==> src/rtl/code_sequencer_pkg.sv <==
// Shared types and constants for the button code sequencer.
// Latency: n/a; backpressure: n/a (declarations only).
package code_sequencer_pkg;

    localparam int SYM_W = 3;

    localparam logic [SYM_W-1:0] B1 = 3'b001;
    localparam logic [SYM_W-1:0] B2 = 3'b010;
    localparam logic [SYM_W-1:0] B3 = 3'b100;

    typedef enum logic [2:0] {
        IDLE  = 3'd0,
        DRIVE = 3'd1,
        GAP   = 3'd2,
        WAIT  = 3'd3,
        DONE  = 3'd4
    } state_t;

    function automatic int max3(input int a, input int b, input int c);
        int m;
        m = (a > b) ? a : b;
        return (m > c) ? m : c;
    endfunction

endpackage

==> src/rtl/code_sequencer_timer.sv <==
// Loadable down-counter; tc is high while the count sits at zero (final cycle of a load).
// Latency: load takes effect on the next edge; backpressure: none.
module seq_timer #(
    parameter int W = 5
) (
    input  logic         clk,
    input  logic         rst,
    input  logic         load,
    input  logic [W-1:0] load_val,
    output logic         tc
);

    logic [W-1:0] count;

    always_ff @(posedge clk or posedge rst) begin
        if (rst) begin
            count <= '0;
        end else if (load) begin
            count <= load_val;
        end else if (count != '0) begin
            count <= count - 1'b1;
        end
    end

    assign tc = (count == '0);

endmodule

==> src/rtl/code_sequencer.sv <==
// Plays a latched sequence of button symbols onto b, then waits for outp and reports pass/early.
// Latency: b shows symbol 0 one cycle after start is accepted; backpressure: start ignored while busy.
module code_sequencer
    import code_sequencer_pkg::*;
#(
    parameter int SEQ_LEN     = 4,
    parameter int HOLD_CYC    = 24,
    parameter int GAP_CYC     = 4,
    parameter int TIMEOUT_CYC = 16
) (
    input  logic                     clk,
    input  logic                     rst,
    input  logic                     start,
    input  logic [SYM_W*SEQ_LEN-1:0] code,
    input  logic                     outp,
    output logic [3:1]               b,
    output logic                     busy,
    output logic                     done,
    output logic                     pass,
    output logic                     early
);

    localparam int CNT_W = $clog2(max3(HOLD_CYC, GAP_CYC, TIMEOUT_CYC)) + 1;
    localparam int IDX_W = (SEQ_LEN > 1) ? $clog2(SEQ_LEN) : 1;

    // Timer is loaded with duration-1 so tc lands on the last cycle of each phase.
    localparam logic [CNT_W-1:0] HOLD_LD = CNT_W'(HOLD_CYC - 1);
    localparam logic [CNT_W-1:0] GAP_LD  = (GAP_CYC > 0) ? CNT_W'(GAP_CYC - 1) : '0;
    localparam logic [CNT_W-1:0] TO_LD   = CNT_W'(TIMEOUT_CYC - 1);
    localparam logic [IDX_W-1:0] LAST_IDX = IDX_W'(SEQ_LEN - 1);

    state_t                     state, state_n;
    logic [IDX_W-1:0]           idx, idx_n;
    logic [SYM_W*SEQ_LEN-1:0]   shadow, shadow_n;
    logic [3:1]                 b_n;
    logic                       busy_n, done_n, pass_n, early_n;
    logic                       tmr_load, tmr_tc, adv, last;
    logic [CNT_W-1:0]           tmr_val;

    assign last = (idx == LAST_IDX);

    seq_timer #(.W(CNT_W)) u_timer (
        .clk      (clk),
        .rst      (rst),
        .load     (tmr_load),
        .load_val (tmr_val),
        .tc       (tmr_tc)
    );

    always_ff @(posedge clk or posedge rst) begin
        if (rst) begin
            state  <= IDLE;
            idx    <= '0;
            shadow <= '0;
            b      <= '0;
            busy   <= 1'b0;
            done   <= 1'b0;
            pass   <= 1'b0;
            early  <= 1'b0;
        end else begin
            state  <= state_n;
            idx    <= idx_n;
            shadow <= shadow_n;
            b      <= b_n;
            busy   <= busy_n;
            done   <= done_n;
            pass   <= pass_n;
            early  <= early_n;
        end
    end

    always_comb begin
        state_n  = state;
        idx_n    = idx;
        shadow_n = shadow;
        b_n      = b;
        busy_n   = busy;
        done_n   = 1'b0;
        pass_n   = pass;
        early_n  = early;
        tmr_load = 1'b0;
        tmr_val  = '0;
        adv      = 1'b0;

        case (state)
            IDLE: begin
                if (start) begin
                    shadow_n = code;
                    pass_n   = 1'b0;
                    early_n  = 1'b0;
                    idx_n    = '0;
                    b_n      = code[SYM_W-1:0];
                    busy_n   = 1'b1;
                    tmr_load = 1'b1;
                    tmr_val  = HOLD_LD;
                    state_n  = DRIVE;
                end
            end
            DRIVE: begin
                // The final cycle of the last symbol is the first where a response is legitimate.
                if (outp && !(last && tmr_tc)) early_n = 1'b1;
                if (tmr_tc) begin
                    if (GAP_CYC > 0) begin
                        b_n      = '0;
                        tmr_load = 1'b1;
                        tmr_val  = GAP_LD;
                        state_n  = GAP;
                    end else begin
                        adv = 1'b1;
                    end
                end
            end
            GAP: begin
                if (outp && !last) early_n = 1'b1;
                if (tmr_tc) adv = 1'b1;
            end
            WAIT: begin
                if (outp || tmr_tc) begin
                    pass_n  = outp;
                    busy_n  = 1'b0;
                    done_n  = 1'b1;
                    state_n = DONE;
                end
            end
            DONE: begin
                state_n = IDLE;
            end
            default: begin
                state_n = IDLE;
            end
        endcase

        // Step to the next symbol, or into the response wait after the last one.
        if (adv) begin
            if (!last) begin
                idx_n    = idx + 1'b1;
                b_n      = shadow[int'(idx_n)*SYM_W +: SYM_W];
                tmr_load = 1'b1;
                tmr_val  = HOLD_LD;
                state_n  = DRIVE;
            end else begin
                b_n      = '0;
                tmr_load = 1'b1;
                tmr_val  = TO_LD;
                state_n  = WAIT;
            end
        end
    end

endmodule

==> config.mk <==
export PLATFORM = asap7
export DESIGN_NAME = code_sequencer
export DESIGN_NICKNAME = d
export VERILOG_FILES = /design/src/rtl/code_sequencer_pkg.sv /design/src/rtl/code_sequencer_timer.sv /design/src/rtl/code_sequencer.sv
export SDC_FILE = /design/constraint.sdc
export NUM_CORES = 1
export LEC_CHECK = 0
export BUFFER_PORTS_ARGS = -buffer_cell BUFx2_ASAP7_75t_R
export CORE_ASPECT_RATIO = 0.5
export CORE_MARGIN = 2
export CORE_UTILIZATION = 52
export CORNER = WC
export DETAILED_ROUTE_END_ITERATION = 7
export PLACE_DENSITY = 0.77
export RECOVER_POWER = 100
export SYNTH_ARGS = -nofsm -noshare
export SYNTH_HDL_FRONTEND = slang
export SYNTH_SLANG_ARGS = --single-unit
==> constraint.sdc <==
# times in ps, capacitances in fF
create_clock -name clk -period 376 [get_ports clk]
set_clock_uncertainty 5 [all_clocks]
set_input_delay 18.8 -clock clk [delete_from_list [all_inputs] [get_ports clk]]
set_output_delay 18.8 -clock clk [all_outputs]
set_load 3 [all_outputs]
==> flow_summary.toml, run 1 <==
[status]
status = "finished clean"

[clock_tree]
cts-buffers-inserted = 3
cts_buffer_depth = 2
clock_latency_ps = 84
clockRootBuffer = "BUFx2"
cts_tree = "done"
htreeDepth = 1
clkTransAtPathRegs_ps = 78
clock-sinks = 27

[floorplan]
die_y_um = 8.70
die_width_um = 13.4
die_area_um2 = 117
initial_utilization_pct = 57.0
pin_count = 23
core_area_um2 = 40.4
rows = 16

[sta]
maxSlewViolCount = 0
grt_setup_unrepaired = "false"
fin_crit_ps = 368
tightest_slew_ps = 184
setup_violations = 0
hold_violations = 0
tns_ps = 0
fin_crit_sh_pct = 97.7
slew_headroom_pct = 42.6
fmax_mhz = 2720

[synth]
synth_adder_area_share_pct = 0
synth-seq-cells = 27
synth_area_um2 = 23.0
netlist_instances = 159
synth_compound_area_share_pct = 23.1
synth_comb_area_leader = "compound AO/OA/AOI/OAI gates"
yosys.area_share.simple_pct = 22.4
syn_area_per_cell_um2 = 0.145
yosysSeqAreaShare_pct = 44.5
synthDistinctLibCells = 32
yosys_warnings = 1
synth_xor_area_share_pct = 1.39

[placement]
place_congestion = 0.575
numPortBuffers = 22
place_hpwl_um = 317

[cells_and_area]
final_cell_mix = "BUFx2, DFFASRHQNx1, TIEHIx1"
nets = 265
area_delta_synth_final_pct = 28.5
antenna_cells = 0
layout-drive-gt1-share_pct = 50.0
nFillCells = 192
final_util_pct = 73.3
final_common_cell = "BUFx2"

[power]
ir_drop_mv = 3.52
p_leak_nw = 289
powerDensity_nw_per_um2 = 11200

[routing]
ant_nets = 0
dr.pass1.iters = 4
wl_um = 444
drtIter0Drc = 75
routed_via_density = 6.17
vias = 1727
drcViolationCount = 0
wire_per_inst_um = 1.59

[critical_path]
endpoint = "b[3]"
cp-start-kind = "flip-flop"
worstReg2RegStart = "state[1]"
cp.required_ps = 431
critPathArrivalTime_ps = 422
worstSetupEndpointType = "flip-flop"
rr_worst_depth = 4
critPathMaxFanout = 7
startpoint = "state[1]"
r2r_end = "b[3]"
reg2reg_slack_ps = 8
path_class = "reg2reg"

[global_routing]
grt_pass1_wl_um = 752
grt_max_degree = 28
overflow = 0
grt_pass1_vias = 1591
grt_usage_pct = 4.82

[flow_run]
cap_violations = 0

[hold_path]
hold_path.class = "in2reg"
==> cell usage after synthesis (all sizes together) <==
cell | instances | share of area [%]
DFFASRHQN | 27 | 44
INV | 20 | 3.8
OA21 | 17 | 7.5
NAND2 | 12 | 4.6
BUF | 11 | 4.6
AND3 | 10 | 3.8
AND2 | 8 | 3.0
AO21 | 8 | 3.0
OR2 | 7 | 2.7
OR3 | 6 | 2.3
OA211 | 5 | 2.5
NOR2 | 4 | 1.5
AND4 | 3 | 1.5
AOI211 | 3 | 2.3
OAI21 | 3 | 1.5
AO32 | 2 | 1.0
OA31 | 2 | 1.9
AND5 | 1 | 1.3
AO211 | 1 | 1.0
AO31 | 1 | 1.0
NAND3 | 1 | 0.70
NOR3 | 1 | 0.70
OA22 | 1 | 0.63
OAI22 | 1 | 0.63
OR4 | 1 | 0.44
TIEHI | 1 | 0.19
XNOR2 | 1 | 0.70
XOR2 | 1 | 0.70
==> routing by layer <==
metal,wire [um],vias up,GRT usage (%)
M4,43,16,1.49
M7,0,-,0
M6,0,0,0
M5,13,0,1.23
M2,182,930,11.5
M1,-,686,-
M3,204,95,9.19
==> cells by family (layout without fill, tap and decap cells) <==
| kind of cell | Yosys count | count (layout) |
|---|---|---|
| AND/OR/NAND/NOR | 54 | 54 |
| AO/OA/AOI/OAI | 44 | 44 |
| buffers and inverters | 31 | 94 |
| flip-flops | 27 | 27 |
| XOR/XNOR | 2 | 2 |
| other | 1 | 27 |
==> stage by stage <==
step / cells / hold WS [ps] / worst slack [ps] / area [um2] / total power [mW]
2_1_floorplan: 185 / 28.6 / 0.422 / 24.1 / 0.266
3_3_place_gp: 244 / 54.1 / 2.58 / 26.8 / 0.288
3_5_place_dp: 244 / 54.2 / 0.256 / 26.8 / 0.291
4_1_cts: 274 / 0.254 / 2.83 / 29.1 / 0.328
6_report: 280 / 4.67 / 8.50 / 29.6 / 0.330
5_1_grt: 280 / 2.29 / 2.22 / 29.6 / 0.342
==> worst min path at each step <==
| stage | start | slack, ps | endpoint | depth (start not counted) |
|---|---|---|---|---|
| after CTS | code[3] | 0.3 | shadow[3] | 4 |
| after floorplan | code[3] | 29 | shadow[3] | 1 |
| final | code[0] | 5 | b[1] | 4 |
| after detailed placement | code[5] | 54 | shadow[5] | 2 |
| after global placement | code[9] | 54 | shadow[9] | 2 |
| after global routing | code[0] | 2 | b[1] | 4 |
==> state kept, by name (all words and copies together) (netlist names) <==
signal         cells
shadow             9
u_timer.count      6
b                  3
state              3
idx                2
busy               1
done               1
early              1
pass               1
==> final cells by class <==
class,instances,area [um2],share of cell area (%)
Timing Repair Buffer,70,5.12,17.3
Multi-Input combinational cell,100,10.9,36.8
Inverter,20,0.889,3.01
Tie cell,27,1.18,3.99
Tap cell,32,0.933,3.16
Clock inverter,1,0.117,0.394
Sequential cell,27,10.2,34.6
Clock buffer,3,0.219,0.740
==> critical path, stage by stage (launching register included) <==
cell and delay (ps):
DFFASRHQNx1 129, XOR2x2 64, AND4x2 74, OR3x1 35
OA31x2 39
==> report_power, final <==
group | internal (mW) | switching [mW]
Clock | 0.00830 | 0.0228
Combinational | 0.0972 | 0.0839
Sequential | 0.102 | 0.0158
==> timing repair <==
action	4_1_cts	5_1_grt
setup endpoints to repair	6	5
endpoints found under the hold margin	47	6
setup buffers	2	0
gates resized for setup	1	2
hold buffers	24	6
Power figures use the tool's default switching activity.
==> run 2: changes to the inputs <==
--- a/config.mk
+++ b/config.mk
@@ -11,6 +11,7 @@
 export CORE_UTILIZATION = 52
 export CORNER = WC
 export DETAILED_ROUTE_END_ITERATION = 7
+export MAX_ROUTING_LAYER = M5
 export PLACE_DENSITY = 0.77
 export RECOVER_POWER = 100
 export SYNTH_ARGS = -nofsm -noshare
==> run 2 against run 1 <==
Against the previous run: register-to-register slack barely moved; non-clock buffer count rose by 2; global-route usage rose by 1.3 points; power rose by 0.73%; combinational power barely moved; worst setup slack got worse by 1.1 ps; clock power fell by 2%; final cell count rose by 1.1%; sequential share of layout area fell by 0.34 points; worst hold slack got worse by 0.088 ps.
==> flow_summary.toml, run 2 (synthesis gave the netlist of run 1 again) <==
[sta]
tightest_slew_ps = 181
setup_violations = 0
grt_setup_unrepaired = "false"
maxSlewViolCount = 0
fmax_mhz = 2710
worst_slack_ps = 7.40
hold_violations = 0
slew_headroom_pct = 43.5
fin_crit_ps = 369
fin_crit_sh_pct = 98.0

[global_routing]
grt_max_degree = 28
overflow = 0
grt_pass1_vias = 1587
grt_pass1_wl_um = 732
grt_usage_pct = 6.16

[critical_path]
cp-start-kind = "flip-flop"
path_class = "reg2reg"
worstSetupEndpointType = "flip-flop"
cp_slowest_cell = "DFFASRHQNx1"
startpoint = "u_timer.count[3]"
worstReg2RegStart = "u_timer.count[3]"
max_stage_delay_ps = 108
critPathArrivalTime_ps = 422
crit_chain = "AND4x2 > AND4x2 > OR3x1 > OA31x2"
critPathMaxFanout = 7
cp.required_ps = 429
cpMostUsedCell = "AND4x2"

[clock_tree]
cts_buffer_depth = 2
htreeDepth = 1
clock_latency_ps = 82
clkTransAtPathRegs_ps = 77
clock-sinks = 27
clockRootBuffer = "BUFx2"
cts_tree = "done"
cts-buffers-inserted = 3

[cells_and_area]
reg_top3 = "shadow: 9 flops, u_timer.count: 6 flops"
final_cell_mix = "BUFx2, DFFASRHQNx1, TIEHIx1"
antenna_cells = 0
area_delta_synth_final_pct = 29.8
multiInputGateArea_um2 = 11.0
regMostFlops = "shadow"
nFillCells = 185
seq_area_um2 = 10.2
nets = 268
stdcell_area_um2 = 29.9
layout-drive-gt1-share_pct = 50.6
final_common_cell = "BUFx2"
largest_register_ffs = 9

[floorplan]
rows = 16
initial_utilization_pct = 57.0
die_area_um2 = 117
pin_count = 23
core_area_um2 = 40.4
die_y_um = 8.70
die_width_um = 13.4

[placement]
place_hpwl_um = 315
numPortBuffers = 22
dpl-instance-area_um2 = 26.8
place_congestion = 0.628
pre_cts_ws_ps = -0.0385

[power]
p_leak_nw = 296
p_sw_uw = 124
powerDensity_nw_per_um2 = 11100
p_total_uw = 333
power_frac_comb_pct = 55.4
ir_drop_mv = 3.22
intPower_uw = 208
netSwitchingFraction_pct = 37.2
clock_power_share_pct = 9.2
seqPwrFrac_pct = 35.4

[routing]
routed_via_density = 6.39
wl_um = 463
drtIter0Drc = 34
ant_nets = 0
drcViolationCount = 0
wire_per_inst_um = 1.64
dr.pass1.iters = 4
vias = 1807

[flow_run]
cap_violations = 0

[status]
status = "finished clean"

[hold_path]
hold_path.class = "in2reg"
min_from = "code[0]"
==> run 2: cell types whose count changed in the layout (fill, tap and decap cells not counted) <==
cell    previous run  this run
BUFx2             72        73
INVx1             19        18
INVx2              1         2
AND5x1             0         1
BUFx3              1         2
==> run 2: metal layers <==
layer	up-vias	part of all wire (%)	track usage, %	wire length (um)
M7	-	0	-	0
M6	0	0	-	0
M5	0	3.0	1.30	14
M4	18	11	1.59	53
M3	134	46	9.03	212
M2	959	40	11.1	183
M1	696	-	-	-
==> run 2: worst paths after layout <==
check	depth (start not counted)	to	slack, ps
max in group asynchronous	4	state[1]	300
worst min register to register	1	busy	76
worst max register to register	4	b[3]	7
worst max-delay path	4	b[3]	7
min in group asynchronous	4	shadow[9]	11
worst min-delay path	4	b[1]	5
==> run 2: critical path, delay by kind of cell, from the launching register on <==
family / cells / cell delay, ps
and+or+nand+nor: 3 / 194
DFF: 1 / 108
AOI/OAI and AO/OA: 1 / 39
==> run 2: repair_timing <==
action,4_1_cts,5_1_grt
setup endpoints to repair,6,5
setup buffers,2,2
hold endpoints to repair,47,6
hold buffers,24,6
cloned,0,1
pin swaps,0,1
gates resized for setup,1,4
==> run 2: power by group through the flow <==
stage / Sequential, mW / Combinational, mW / Clock (mW)
after floorplan: 0.119 / 0.147 / 0
after global placement: 0.120 / 0.168 / 0
after detailed placement: 0.121 / 0.170 / 0
after CTS: 0.118 / 0.179 / 0.0309
after global routing: 0.120 / 0.192 / 0.0329
final: 0.118 / 0.184 / 0.0306
==> run 2: stage by stage <==
step                util (%)  cells  TNS (ps)  hold WS [ps]
finish                  74.0    283         0          4.59
global route            74.0    283         0          2.76
CTS                     72.2    274         0         0.400
detailed placement      66.5    244   -0.0385          54.2
global placement        66.5    244         0          54.1
floorplan                  -    185         0          28.6
==> run 2: final cells by class <==
| class | count | area share [%] |
|---|---|---|
| clock inverter | 1 | 0.391 |
| multi-input combinational | 101 | 36.8 |
| tap | 32 | 3.13 |
| timing repair buffer | 72 | 17.7 |
| inverter | 20 | 3.03 |
| sequential | 27 | 34.3 |
| clock buffer | 3 | 0.732 |
| tie | 27 | 3.96 |
